--- src/rtl/soc_uart_tx_arbiter.sv ---
// Round-robin arbiter with per-packet grant locking that shares one 8N1 UART TX line between NUM_REQ byte streams.
// Optional idle-lock timeout is compiled in with `define SOC_UART_TX_ARB_TIMEOUT_EN.
module soc_uart_tx_arbiter #(
  parameter int NUM_REQ        = 4,
  parameter int DIV_W          = 16,
  parameter int TIMEOUT_CYCLES = 4096
) (
  input  logic                       clk,
  input  logic                       rst_n,
  input  logic [DIV_W-1:0]           clk_div,
  input  logic [NUM_REQ-1:0]         req_valid,
  input  logic [NUM_REQ*8-1:0]       req_data,
  input  logic [NUM_REQ-1:0]         req_last,
  output logic [NUM_REQ-1:0]         req_ready,
  output logic                       sout,
  output logic                       busy,
  output logic [$clog2(NUM_REQ)-1:0] grant_id
);

  localparam int IDW = $clog2(NUM_REQ);

  typedef enum logic [1:0] {S_IDLE, S_START, S_DATA, S_STOP} state_t;

  state_t           r_state;
  state_t           w_state_nxt;
  logic             r_lock;
  logic [IDW-1:0]   r_ptr;
  logic [IDW-1:0]   r_grant;
  logic [7:0]       r_shift;
  logic             r_last;
  logic [DIV_W-1:0] r_div;
  logic [DIV_W-1:0] r_cnt;
  logic [2:0]       r_bit_idx;

  logic             w_found;
  logic [IDW-1:0]   w_win;
  logic             w_accept;
  logic             w_bit_end;
  logic [DIV_W-1:0] w_div_eff;
  logic [7:0]       w_byte;

  function automatic logic [IDW-1:0] f_wrap(input logic [IDW-1:0] base, input int off);
    int s;
    s = int'(base) + off;
    if (s >= NUM_REQ) s = s - NUM_REQ;
    return s[IDW-1:0];
  endfunction

  // Handshake: a byte moves when req_valid[i] && req_ready[i] in the same cycle; ready is only
  // raised for the eligible winner while IDLE, and requesters hold data stable until then.
  always_comb begin
    w_found = 1'b0;
    w_win   = r_grant;
    if (r_lock) begin
      w_found = req_valid[r_grant];
    end else begin
      // Walk from the far end so the requester nearest the pointer overwrites last.
      for (int i = NUM_REQ - 1; i >= 0; i--) begin
        if (req_valid[f_wrap(r_ptr, i)]) begin
          w_found = 1'b1;
          w_win   = f_wrap(r_ptr, i);
        end
      end
    end
  end

  assign w_accept  = (r_state == S_IDLE) && w_found;
  assign w_bit_end = (r_cnt == '0);
  assign w_div_eff = (clk_div < DIV_W'(2)) ? DIV_W'(2) : clk_div;
  assign w_byte    = req_data[{w_win, 3'b000} +: 8];

  always_ff @(posedge clk or negedge rst_n) begin
    if (!rst_n) r_state <= S_IDLE;
    else        r_state <= w_state_nxt;
  end

  always_comb begin
    w_state_nxt = r_state;
    case (r_state)
      S_IDLE:  if (w_accept) w_state_nxt = S_START;
      S_START: if (w_bit_end) w_state_nxt = S_DATA;
      S_DATA:  if (w_bit_end && (r_bit_idx == 3'd7)) w_state_nxt = S_STOP;
      S_STOP:  if (w_bit_end) w_state_nxt = S_IDLE;
      default: w_state_nxt = S_IDLE;
    endcase
  end

  always_comb begin
    req_ready = '0;
    sout      = 1'b1;
    if (w_accept) req_ready = NUM_REQ'(1) << w_win;
    case (r_state)
      S_START: sout = 1'b0;
      S_DATA:  sout = r_shift[r_bit_idx];
      default: sout = 1'b1;
    endcase
    busy = (r_state != S_IDLE) || r_lock;
  end

  assign grant_id = r_grant;

  // Frame datapath: byte, last flag and bit period are frozen at accept time.
  always_ff @(posedge clk or negedge rst_n) begin
    if (!rst_n) begin
      r_shift   <= '0;
      r_last    <= 1'b0;
      r_div     <= DIV_W'(2);
      r_cnt     <= '0;
      r_bit_idx <= '0;
      r_grant   <= '0;
    end else if (w_accept) begin
      r_shift   <= w_byte;
      r_last    <= req_last[w_win];
      r_div     <= w_div_eff;
      r_cnt     <= w_div_eff - 1'b1;
      r_bit_idx <= '0;
      r_grant   <= w_win;
    end else if (r_state != S_IDLE) begin
      r_cnt <= w_bit_end ? (r_div - 1'b1) : (r_cnt - 1'b1);
      if ((r_state == S_DATA) && w_bit_end) r_bit_idx <= r_bit_idx + 1'b1;
    end
  end

`ifdef SOC_UART_TX_ARB_TIMEOUT_EN
  localparam int TO_W = $clog2(TIMEOUT_CYCLES + 1);

  logic [TO_W-1:0] r_to_cnt;
  logic            w_to_run;
  logic            w_to_fire;

  assign w_to_run  = (r_state == S_IDLE) && r_lock && !req_valid[r_grant];
  assign w_to_fire = w_to_run && (r_to_cnt == TO_W'(TIMEOUT_CYCLES - 1));

  always_ff @(posedge clk or negedge rst_n) begin
    if (!rst_n)                                r_to_cnt <= '0;
    else if (w_accept || !r_lock || w_to_fire) r_to_cnt <= '0;
    else if (w_to_run)                         r_to_cnt <= r_to_cnt + 1'b1;
  end
`else
  logic w_unused_timeout;
  assign w_unused_timeout = (TIMEOUT_CYCLES > 0);
`endif

  // The pointer only moves when a packet ends (or a stalled lock is abandoned).
  always_ff @(posedge clk or negedge rst_n) begin
    if (!rst_n) begin
      r_lock <= 1'b0;
      r_ptr  <= '0;
    end else if ((r_state == S_STOP) && w_bit_end) begin
      r_lock <= ~r_last;
      if (r_last) r_ptr <= f_wrap(r_grant, 1);
    end
`ifdef SOC_UART_TX_ARB_TIMEOUT_EN
    else if (w_to_fire) begin
      r_lock <= 1'b0;
      r_ptr  <= f_wrap(r_grant, 1);
    end
`endif
  end

endmodule

--- config.mk ---
export PLATFORM = asap7
export DESIGN_NAME = soc_uart_tx_arbiter
export DESIGN_NICKNAME = d
export VERILOG_FILES = /design/src/rtl/soc_uart_tx_arbiter.sv
export SDC_FILE = /design/constraint.sdc
export NUM_CORES = 1
export LEC_CHECK = 0
export BUFFER_PORTS_ARGS = -buffer_cell BUFx2_ASAP7_75t_R
export CORE_ASPECT_RATIO = 1.25
export CORE_MARGIN = 3
export CORE_UTILIZATION = 45
export CORNER = BC
export CTS_BUF_LIST = BUFx4_ASAP7_75t_R BUFx8_ASAP7_75t_R
export DETAILED_ROUTE_END_ITERATION = 8
export PLACE_DENSITY = 0.64
export SLEW_MARGIN = 20
export SYNTH_ARGS = -nofsm -noshare
export SYNTH_HDL_FRONTEND = slang
export SYNTH_SLANG_ARGS = --single-unit
--- constraint.sdc ---
# times in ps, capacitances in fF
create_clock -name clk -period 300 [get_ports clk]
set_input_delay 30 -clock clk [delete_from_list [all_inputs] [get_ports clk]]
set_output_delay 30 -clock clk [all_outputs]
set_load 5 [all_outputs]
==> results_tabular.tex, run 1 <==
\begin{tabular}{lr}
\hline
Metric & Value \\
\hline
\multicolumn{2}{l}{\textbf{STA}} \\
Slew at the pin with the worst max-slew slack & 182 ps \\
Worst Skew & 3.55 ps \\
Max-slew violation count & 0 \\
Post-Route Setup TNS & -5.19 ps \\
Worst max-slew margin expressed relative to the limit & 43.2\% \\
Final Cycle Share & 101\% \\
Setup ws final & -2.99 ps \\
Fin. Hold Viols & 0 \\
Total setup violations reported at the end of the flow & 3 \\
RSZ-0062 raised after global routing & true \\
Maximum achievable frequency & 3300 MHz \\
Worst-case hold slack & 1.11 ps \\
Final critical delay including setup and external delays & 303 ps \\
\multicolumn{2}{l}{\textbf{Placed design}} \\
Port Buf Inserts & 65 \\
Placed cells & 632 \\
Routability congestion estimate & 0.566 \\
Final HPWL from detailed placement & 1100 um \\
\multicolumn{2}{l}{\textbf{Final layout}} \\
Layout Utilization & 56.3\% \\
Fraction of final layout cells sized beyond drive strength 1 & 45.1\% \\
Antenna diodes & 0 \\
Commonest non-fill, non-tap cell in the layout & BUFx2\_ASAP7\_75t\_R \\
Number of standard cells in the layout, taps in and fillers out & 657 \\
Highest-count cells in the layout ignoring fill and taps & BUFx2\_ASAP7\_75t\_R, DFFASRHQNx1\_ASAP7\_75t\_R, TIEHIx1\_ASAP7\_75t\_R \\
Register Area & 19.3 um2 \\
Total number of nets in the final design & 622 \\
Synth-to-Final Area Change & 21.3\% \\
Area of the multi-input gates & 34.6 um2 \\
Final-layout fill cell count & 727 \\
\multicolumn{2}{l}{\textbf{Setup path}} \\
Crit Reg-Reg Startpoint & grant\_id[0]\$\_DFFE\_PN0P\_ \\
Worst EP required & 270 ps \\
Setup Crit Path Kind & flip-flop to primary output \\
First element of the critical path & r\_ptr[1]\$\_DFFE\_PN0P\_ \\
Arr. time, crit path & 273 ps \\
CP startpoint kind & flip-flop \\
Maximum net fanout on the critical path & 5 \\
Reg2Reg Depth & 8 \\
Endpoint type of the worst setup path & primary output \\
\multicolumn{2}{l}{\textbf{Drt}} \\
Routed length on M3 & 657 um \\
Overall via count from detail\_route & 4598 \\
Iteration count of the initial detailed-routing pass & 4 \\
DRT iter0 DRCs & 105 \\
M2 wire length & 477 um \\
Total M4 wirelength after detailed routing & 230 um \\
Post-route antenna net violation count & 0 \\
Total Wirelength & 1390 um \\
DRC Markers & 0 \\
Vias per cell & 7.00 \\
DR WL/cell & 2.12 um \\
\multicolumn{2}{l}{\textbf{Worst hold path}} \\
Class of the most critical hold timing path & input port to flip-flop \\
Min-delay src & clk\_div[6] \\
Hold depth & 3 \\
\multicolumn{2}{l}{\textbf{Run status}} \\
Outcome & finished with violations \\
Violated checks & negative setup slack \\
\multicolumn{2}{l}{\textbf{Synthesis}} \\
Main area contributors after synthesis & DFFASRHQNx1\_ASAP7\_75t\_R, OA211x2\_ASAP7\_75t\_R, AO211x2\_ASAP7\_75t\_R \\
Unique masters post-synth & 37 \\
Count of yosys warnings during synthesis & 1 \\
Number of standard cells after synthesis & 428 \\
Syn avg cell area & 0.136 um2 \\
Proportion of synthesized chip area in sequential cells & 33.2\% \\
Number of flip-flops and latches in the synthesized netlist & 51 \\
Syn Std Cell Area & 58.2 um2 \\
Synth top area share & 33.2\% \\
Top cell type by total area after synthesis & DFFASRHQNx1\_ASAP7\_75t\_R \\
\multicolumn{2}{l}{\textbf{CTS}} \\
Worst-path clk slew & 21 ps \\
Clock Sink Count & 51 \\
Buffer type at the clock tree root & BUFx4\_ASAP7\_75t\_R \\
Clk buf depth & 2 \\
Clock tree from TritonCTS & built \\
Clock insertion delay at the later pin of the skew report & 45 ps \\
Total clock buffers created by CTS & 5 \\
Max H-tree Level & 2 \\
\multicolumn{2}{l}{\textbf{Die}} \\
Number of top-level pins & 66 \\
Horizontal die dimension & 16.2 um \\
Core outline area & 125 um2 \\
Initial standard-cell utilization of the core & 46.4\% \\
Die Outline Area & 303 um2 \\
Row count & 46 \\
Chip height & 18.7 um \\
\multicolumn{2}{l}{\textbf{Global routing}} \\
Maximum number of pins on one net before global-route repair & 52 \\
Total track usage & 5.47\% \\
Wire length of the first global-routing pass & 2170 um \\
Vias in the first global route & 4289 \\
Total congestion overflow after global routing & 0 \\
\multicolumn{2}{l}{\textbf{Power}} \\
Maximum vdd ir drop & 3600 uV \\
LEAKAGE & 0.0376 uW \\
Power density over the cells & 11800 nW/um2 \\
Total power consumption of the routed design & 833 uW \\
\multicolumn{2}{l}{\textbf{Run}} \\
Reported max-cap violation count & 0 \\
\hline
\end{tabular}
-- layout make-up --
type	count	area share [%]
Timing Repair Buffer	111	12.6
Clock inverter	1	0.145
Clock buffer	7	1.12
Inverter	44	2.73
Sequential cell	51	27.4
Tie cell	51	3.16
Multi-Input combinational cell	300	49.1
Tap cell	92	3.80
-- what timing repair did --
item                                    in CTS  in global routing
gates resized for setup                      8                  1
endpoints found under the setup margin       4                  8
endpoints found under the hold margin        1                  0
hold buffers                                 1                  0
gates cloned                                 1                  0
setup buffers                               10                  5
pin swaps                                    6                  4
-- cell families after synthesis --
kind of cell	Yosys count	share of synthesized area, %
AO/OA/AOI/OAI	167	36.7
AND/OR/NAND/NOR	123	19.6
buffers and inverters	76	7.69
flip-flops	51	33.2
XOR/XNOR	10	2.76
other	1	0.0752
-- flip-flops by register name, summed over array words and instances (netlist names) --
name and flops:
r_cnt 16, r_lock 1, grant_id 2, r_last 1, r_ptr 2, r_state 2
r_bit_idx 3, r_div 16, r_shift 8
-- synthesized netlist by cell type, drive strengths merged --
| cell type | instances |
|---|---|
| AND2 | 13 |
| AND3 | 10 |
| AND4 | 8 |
| AND5 | 1 |
| AO21 | 30 |
| AO211 | 18 |
| AO22 | 3 |
| AO221 | 5 |
| AO222 | 2 |
| AO32 | 1 |
| AOI21 | 10 |
| AOI22 | 3 |
| BUF | 32 |
| DFFASRHQN | 51 |
| INV | 44 |
| NAND2 | 28 |
| NAND3 | 2 |
| NOR2 | 23 |
| NOR3 | 2 |
| OA21 | 33 |
| OA211 | 41 |
| OA22 | 1 |
| OA222 | 1 |
| OA31 | 6 |
| OAI21 | 13 |
| OR2 | 6 |
| OR3 | 18 |
| OR4 | 11 |
| OR5 | 1 |
| TIEHI | 1 |
| XNOR2 | 7 |
| XOR2 | 3 |
-- final timing paths --
path	slack, ps	endpoint
min in group asynchronous	11	r_div[4]$_DFFE_PN0P_
hold / removal	1	r_div[6]$_DFFE_PN0P_
setup reg to reg	8	r_cnt[12]$_DFFE_PN0P_
setup / recovery	-3	req_ready[2]
hold reg to reg	42	r_cnt[3]$_DFFE_PN0P_
max in group asynchronous	234	r_div[1]$_DFFE_PN1P_
-- worst max-delay path, stage by stage (launching register included) --
cell                     delay, ps
DFFASRHQNx1_ASAP7_75t_R         54
BUFx3_ASAP7_75t_R               20
OR2x2_ASAP7_75t_R               17
OA211x2_ASAP7_75t_R             25
AO21x1_ASAP7_75t_R              16
AO21x1_ASAP7_75t_R              16
AOI22x1_ASAP7_75t_R             14
OAI21x1_ASAP7_75t_R             14
BUFx6f_ASAP7_75t_R              20
AND3x1_ASAP7_75t_R              12
BUFx3_ASAP7_75t_R               17
-- report_power, final --
| group | internal (uW) | switching [uW] | total (uW) |
|---|---|---|---|
| combinational | 212 | 182 | 394 |
| clock | 65.9 | 84.6 | 150 |
| sequential | 258 | 30.4 | 288 |
| total | 536 | 297 | 833 |
-- metal layers --
layer	track usage [%]	up-vias	share of wire, %
M5	1.22	0	2.0
M7	0	-	0
M4	3.96	17	16
M2	10.7	2567	34
M3	10.9	251	47
M6	0	0	0
M1	-	1763	-
-- per-stage QoR --
stage | area, um2 | worst slack, ps
after global routing | 70.6 | -11.6
after floorplan | 60.4 | 12.8
after global placement | 67.9 | 12.5
after detailed placement | 67.9 | 11.1
final | 70.6 | -2.99
after CTS | 70.1 | -3.15
Note: power is estimated with default switching activity, not from simulation.
==> run 2, diff against run 1 <==
--- a/config.mk
+++ b/config.mk
@@ -8,11 +8,11 @@
 export BUFFER_PORTS_ARGS = -buffer_cell BUFx2_ASAP7_75t_R
 export CORE_ASPECT_RATIO = 1.25
 export CORE_MARGIN = 3
-export CORE_UTILIZATION = 45
+export CORE_UTILIZATION = 64
 export CORNER = BC
 export CTS_BUF_LIST = BUFx4_ASAP7_75t_R BUFx8_ASAP7_75t_R
 export DETAILED_ROUTE_END_ITERATION = 8
-export PLACE_DENSITY = 0.64
+export PLACE_DENSITY = 0.86
 export SLEW_MARGIN = 20
 export SYNTH_ARGS = -nofsm -noshare
 export SYNTH_HDL_FRONTEND = slang
==> constraint.sdc (replaced) <==
# times in ps, capacitances in fF
create_clock -name clk -period 380 [get_ports clk]
set_input_delay 38 -clock clk [delete_from_list [all_inputs] [get_ports clk]]
set_output_delay 38 -clock clk [all_outputs]
set_load 5 [all_outputs]
==> run 2 against run 1 <==
Net effect:
- the run now ends clean
- global-route usage increased by 1.1 points
- via count decreased by 2.3%
- critical path depth decreased by 2
- worst setup slack improved by 23 ps
- final area decreased by 6.2%
- sequential power decreased by 16%
- highest routed layer unchanged
- routed wire length decreased by 4.2%
- sequential share of layout area increased by 1.8 points
- die area decreased by 20%
- utilization increased by 20 points
==> results_tabular.tex, run 2 (same netlist as run 1, synthesis figures left out) <==
\begin{tabular}{lr}
\hline
Metric & Value \\
\hline
\multicolumn{2}{l}{\textbf{Run}} \\
Reported max-cap violation count & 0 \\
\multicolumn{2}{l}{\textbf{STA}} \\
RSZ-0062 raised after global routing & false \\
Post-Route Setup TNS & 0 ps \\
Final critical delay including setup and external delays & 360 ps \\
Worst max-slew margin expressed relative to the limit & 45.1\% \\
Final Cycle Share & 94.7\% \\
Max-slew violation count & 0 \\
Maximum achievable frequency & 2780 MHz \\
Fin. Hold Viols & 0 \\
Worst Skew & 3.33 ps \\
Slew at the pin with the worst max-slew slack & 176 ps \\
Total setup violations reported at the end of the flow & 0 \\
\multicolumn{2}{l}{\textbf{CTS}} \\
Post-CTS resize count & 0 \\
Clk buf depth & 2 \\
Total clock buffers created by CTS & 5 \\
Clock tree from TritonCTS & built \\
Worst-path clk slew & 21 ps \\
Setup repair bufs after CTS & 0 \\
Buffer type at the clock tree root & BUFx4\_ASAP7\_75t\_R \\
Max H-tree Level & 2 \\
Clock insertion delay at the later pin of the skew report & 44 ps \\
Clock Sink Count & 51 \\
CTS hold repair buffers & 0 \\
\multicolumn{2}{l}{\textbf{Die}} \\
Chip height & 16.7 um \\
Row count & 38 \\
Horizontal die dimension & 14.5 um \\
Die Outline Area & 242 um2 \\
Number of top-level pins & 66 \\
Core outline area & 87.0 um2 \\
Initial standard-cell utilization of the core & 66.9\% \\
\multicolumn{2}{l}{\textbf{Drt}} \\
DR WL/cell & 2.22 um \\
Vias per cell & 7.46 \\
DRC Markers & 0 \\
Routed length on M3 & 686 um \\
Post-route antenna net violation count & 0 \\
DRT iter0 DRCs & 161 \\
Total M4 wirelength after detailed routing & 211 um \\
Iteration count of the initial detailed-routing pass & 4 \\
Overall via count from detail\_route & 4490 \\
Total Wirelength & 1340 um \\
M2 wire length & 389 um \\
\multicolumn{2}{l}{\textbf{Setup path}} \\
CP startpoint kind & flip-flop \\
Register-to-Register Setup Slack & 60 ps \\
Crit path buffers/inverters & 2 \\
CP top delay family & simple AND/OR/NAND/NOR gates \\
Setup Crit Path Kind & flip-flop to primary output \\
Slowest stage cell, crit path & DFFASRHQNx1\_ASAP7\_75t\_R \\
Worst EP required & 342 ps \\
Endpoint type of the worst setup path & primary output \\
Series of cell instances along the critical path & NAND2x1, OA211x2, NOR2x1, AND2x2, BUFx6f, NAND2x1, NOR2x1, BUFx2 \\
Maximum cell stage delay along the critical path & 62 ps \\
Maximum net fanout on the critical path & 39 \\
Arr. time, crit path & 322 ps \\
\multicolumn{2}{l}{\textbf{Power}} \\
Power density over the cells & 9230 nW/um2 \\
LEAKAGE & 0.0326 uW \\
Total power consumption of the routed design & 611 uW \\
Maximum vdd ir drop & 2890 uV \\
\multicolumn{2}{l}{\textbf{Final layout}} \\
Layout Utilization & 76.1\% \\
Regs by FF count & r\_cnt x16, r\_div x16, r\_shift x8 \\
Total number of nets in the final design & 583 \\
Commonest non-fill, non-tap cell in the layout & BUFx2\_ASAP7\_75t\_R \\
Highest-count cells in the layout ignoring fill and taps & BUFx2\_ASAP7\_75t\_R, DFFASRHQNx1\_ASAP7\_75t\_R, TIEHIx1\_ASAP7\_75t\_R \\
Finished Cell Area & 66.2 um2 \\
Antenna diodes & 0 \\
Fraction of final layout cells sized beyond drive strength 1 & 40.5\% \\
Synth-to-Final Area Change & 13.8\% \\
Number of standard cells in the layout, taps in and fillers out & 602 \\
\multicolumn{2}{l}{\textbf{Placed design}} \\
Routability congestion estimate & 0.616 \\
Port Buf Inserts & 65 \\
Area of placed instances & 65.4 um2 \\
Final HPWL from detailed placement & 1060 um \\
Placed cells & 594 \\
\multicolumn{2}{l}{\textbf{Global routing}} \\
Total track usage & 6.53\% \\
Vias in the first global route & 4149 \\
Wire length of the first global-routing pass & 2090 um \\
Total congestion overflow after global routing & 0 \\
Maximum number of pins on one net before global-route repair & 52 \\
\multicolumn{2}{l}{\textbf{Worst hold path}} \\
Class of the most critical hold timing path & input port to flip-flop \\
\multicolumn{2}{l}{\textbf{Run status}} \\
Outcome & completed \\
\hline
\end{tabular}
-- run 2: through the flow --
step	setup slack, ps	hold slack (ps)
floorplan	85.1	12.2
global placement	72.0	41.7
detailed placement	67.2	42.7
CTS	23.0	7.96
global route	11.7	7.22
finish	20.1	8.99
-- run 2: worst paths after layout --
check | startpoint | endpoint | depth (start not counted)
max in group asynchronous | rst_n | r_div[1]$_DFFE_PN1P_ | 1
min in group asynchronous | rst_n | r_div[6]$_DFFE_PN0P_ | 1
max reg2reg | r_lock$_DFFE_PN0P_ | r_cnt[12]$_DFFE_PN0P_ | 8
max | grant_id[0]$_DFFE_PN0P_ | req_ready[3] | 8
min | clk_div[8] | r_div[8]$_DFFE_PN0P_ | 2
min reg2reg | r_div[0]$_DFFE_PN0P_ | r_div[0]$_DFFE_PN0P_ | 1
-- run 2: power by group --
part           switching, uW  internal, uW  leakage (uW)  total [uW]
sequential              38.9           204       0.00590         243
clock                   62.5          45.0      0.000565         107
combinational            121           140        0.0261         261
-- run 2: cell type report --
type,count,area (um2)
Clock buffer,7,0.714
Inverter,44,1.92
Tie cell,51,2.23
Multi-Input combinational cell,300,34.3
Sequential cell,51,19.3
Timing Repair Buffer,72,5.41
Fill cell,468,20.8
Tap cell,76,2.22
Clock inverter,1,0.0583
-- run 2: per-layer routing --
metal	track usage, %	vias up	share of wire (%)
M2	11.5	2451	29
M6	0	0	0
M7	0	-	0
M3	13.8	324	51
M4	4.17	30	16
M1	-	1685	-
M5	2.30	0	3.6
==> run 3, diff against run 2 <==
--- a/config.mk
+++ b/config.mk
@@ -12,7 +12,7 @@
 export CORNER = BC
 export CTS_BUF_LIST = BUFx4_ASAP7_75t_R BUFx8_ASAP7_75t_R
 export DETAILED_ROUTE_END_ITERATION = 8
-export PLACE_DENSITY = 0.86
+export PLACE_DENSITY = 0.95
 export SLEW_MARGIN = 20
 export SYNTH_ARGS = -nofsm -noshare
 export SYNTH_HDL_FRONTEND = slang
==> run 3 against run 2 <==
Net effect:
- register-to-register slack better by 3 ps
- sequential cell count stayed put
- critical endpoint unchanged
- non-clock buffer count is 1 lower
- global-route usage is 0.15 points lower
- critical path depth stayed put
- worst setup slack worse by 8.7 ps
- combinational power hardly changed
- clock skew hardly changed
- largest power group unchanged
- die area stayed put
- via count is 0.40% higher
==> results_tabular.tex, run 3 (same netlist as run 1, synthesis figures left out) <==
\begin{tabular}{lr}
\hline
Metric & Value \\
\hline
\multicolumn{2}{l}{\textbf{Run status}} \\
Outcome & completed \\
\multicolumn{2}{l}{\textbf{Final layout}} \\
Commonest non-fill, non-tap cell in the layout & BUFx2\_ASAP7\_75t\_R \\
Fraction of final layout cells sized beyond drive strength 1 & 40.4\% \\
Final-layout fill cell count & 431 \\
Synth-to-Final Area Change & 13.6\% \\
Total number of nets in the final design & 582 \\
Highest-count cells in the layout ignoring fill and taps & BUFx2\_ASAP7\_75t\_R, DFFASRHQNx1\_ASAP7\_75t\_R, TIEHIx1\_ASAP7\_75t\_R \\
Antenna diodes & 0 \\
Regs by FF count & r\_cnt x16, r\_div x16, r\_shift x8 \\
\multicolumn{2}{l}{\textbf{STA}} \\
Final Cycle Share & 97.0\% \\
Total setup violations reported at the end of the flow & 0 \\
Slew at the pin with the worst max-slew slack & 177 ps \\
Final critical delay including setup and external delays & 369 ps \\
RSZ-0062 raised after global routing & false \\
Worst max-slew margin expressed relative to the limit & 44.6\% \\
Fin. Hold Viols & 0 \\
Max-slew violation count & 0 \\
Worst-case hold slack & 5.91 ps \\
Worst Skew & 3.34 ps \\
Setup ws final & 11.4 ps \\
Post-Route Setup TNS & 0 ps \\
Maximum achievable frequency & 2710 MHz \\
\multicolumn{2}{l}{\textbf{Worst hold path}} \\
Class of the most critical hold timing path & input port to flip-flop \\
Min-delay src & clk\_div[15] \\
Hold worst-path end & r\_div[15]\$\_DFFE\_PN0P\_ \\
Hold depth & 2 \\
\multicolumn{2}{l}{\textbf{Power}} \\
Power density over the cells & 9220 nW/um2 \\
Clk network pwr share & 17.4\% \\
Sequential group share of total power & 40.0\% \\
Pint & 380 uW \\
Switching share of power & 37.7\% \\
Combinational Power Share & 42.7\% \\
Total power consumption of the routed design & 609 uW \\
Switching Power & 229 uW \\
Maximum vdd ir drop & 2940 uV \\
LEAKAGE & 0.0324 uW \\
\multicolumn{2}{l}{\textbf{Drt}} \\
Total Wirelength & 1310 um \\
Post-route antenna net violation count & 0 \\
DR WL/cell & 2.18 um \\
DRT iter0 DRCs & 167 \\
Iteration count of the initial detailed-routing pass & 4 \\
Vias per cell & 7.50 \\
DRC Markers & 0 \\
Overall via count from detail\_route & 4508 \\
\multicolumn{2}{l}{\textbf{CTS}} \\
CTS hold repair buffers & 0 \\
Clk buf depth & 2 \\
Total clock buffers created by CTS & 5 \\
Worst-path clk slew & 24 ps \\
Setup repair bufs after CTS & 0 \\
Post-CTS resize count & 0 \\
Buffer type at the clock tree root & BUFx4\_ASAP7\_75t\_R \\
Clock tree from TritonCTS & built \\
Clock insertion delay at the later pin of the skew report & 45 ps \\
Max H-tree Level & 2 \\
Clock Sink Count & 51 \\
\multicolumn{2}{l}{\textbf{Setup path}} \\
CP startpoint kind & flip-flop \\
Endpoint type of the worst setup path & primary output \\
Maximum net fanout on the critical path & 33 \\
Slowest stage cell, crit path & DFFASRHQNx1\_ASAP7\_75t\_R \\
Arr. time, crit path & 331 ps \\
Setup Crit Path Kind & flip-flop to primary output \\
Critical register-to-register path endpoint & r\_cnt[12]\$\_DFFE\_PN0P\_ \\
Reg2Reg Depth & 8 \\
First element of the critical path & grant\_id[0]\$\_DFFE\_PN0P\_ \\
Maximum cell stage delay along the critical path & 62 ps \\
Register-to-Register Setup Slack & 63 ps \\
Series of cell instances along the critical path & NAND2x1, OA211x2, NOR2x1, AND2x2, BUFx6f, NAND2x1, NOR2x1, BUFx2 \\
Worst EP required & 342 ps \\
Crit Reg-Reg Startpoint & r\_lock\$\_DFFE\_PN0P\_ \\
\multicolumn{2}{l}{\textbf{Run}} \\
Reported max-cap violation count & 0 \\
\multicolumn{2}{l}{\textbf{Placed design}} \\
Port Buf Inserts & 65 \\
Worst slack, placed & 67.9 ps \\
Routability congestion estimate & 0.578 \\
Final HPWL from detailed placement & 1050 um \\
\multicolumn{2}{l}{\textbf{Die}} \\
Horizontal die dimension & 14.5 um \\
Chip height & 16.7 um \\
Initial standard-cell utilization of the core & 66.9\% \\
Core outline area & 87.0 um2 \\
Number of top-level pins & 66 \\
Die Outline Area & 242 um2 \\
Row count & 38 \\
\multicolumn{2}{l}{\textbf{Global routing}} \\
Maximum number of pins on one net before global-route repair & 52 \\
Total congestion overflow after global routing & 0 \\
Wire length of the first global-routing pass & 2070 um \\
Total track usage & 6.38\% \\
Vias in the first global route & 4148 \\
\hline
\end{tabular}
==> run 3: changes by cell type in the layout (fill, tap and decap cells not counted), sizes merged <==
cell and change:
BUF -3, INV +2
==> run 3: power by group through the flow <==
stage	sequential [uW]	combinational, uW	clock [uW]
6_report	244	260	106
5_1_grt	246	269	111
4_1_cts	243	258	106
3_5_place_dp	248	257	0
3_3_place_gp	247	253	0
2_1_floorplan	240	231	0
==> run 3: per-stage QoR <==
stage / util [%] / cell area (um2) / cells
2_1_floorplan: - / 60.4 / 478
3_3_place_gp: 75.1 / 65.4 / 593
3_5_place_dp: 75.1 / 65.4 / 593
4_1_cts: 76.0 / 66.1 / 601
5_1_grt: 76.0 / 66.1 / 601
6_report: 76.0 / 66.1 / 601
==> run 3: layout make-up <==
class	count	area [um2]	area share, %
multi-input combinational	300	34.3	51.9
sequential	51	19.3	29.2
timing repair buffer	71	5.32	8.05
tie	51	2.23	3.37
tap	76	2.22	3.35
inverter	44	1.92	2.91
clock buffer	5	0.510	0.772
clock inverter	3	0.233	0.353
==> run 3: critical path: cells and delay by family, from the launching register on <==
family,cells,cell delay (ps)
buffers and inverters,2,48
AO/OA/AOI/OAI,1,23
flip-flops,1,62
AND/OR/NAND/NOR,5,141
==> run 3: metal layers <==
metal  vias up  wire length [um]  track usage, %
M1        1683                 -               -
M2        2426               376            11.4
M3         351               632            12.8
M4          48               233            4.61
M5           0                66            2.42
M6           0                 0               0
M7           -                 0               0
==> run 3: how the worst max path moves through the flow <==
stage | end | slack, ps
after global placement | r_cnt[12]$_DFFE_PN0P_ | 71
after global routing | req_ready[3] | 2
after floorplan | req_ready[2] | 85
after detailed placement | r_cnt[12]$_DFFE_PN0P_ | 68
final | req_ready[3] | 11
after CTS | req_ready[3] | 19
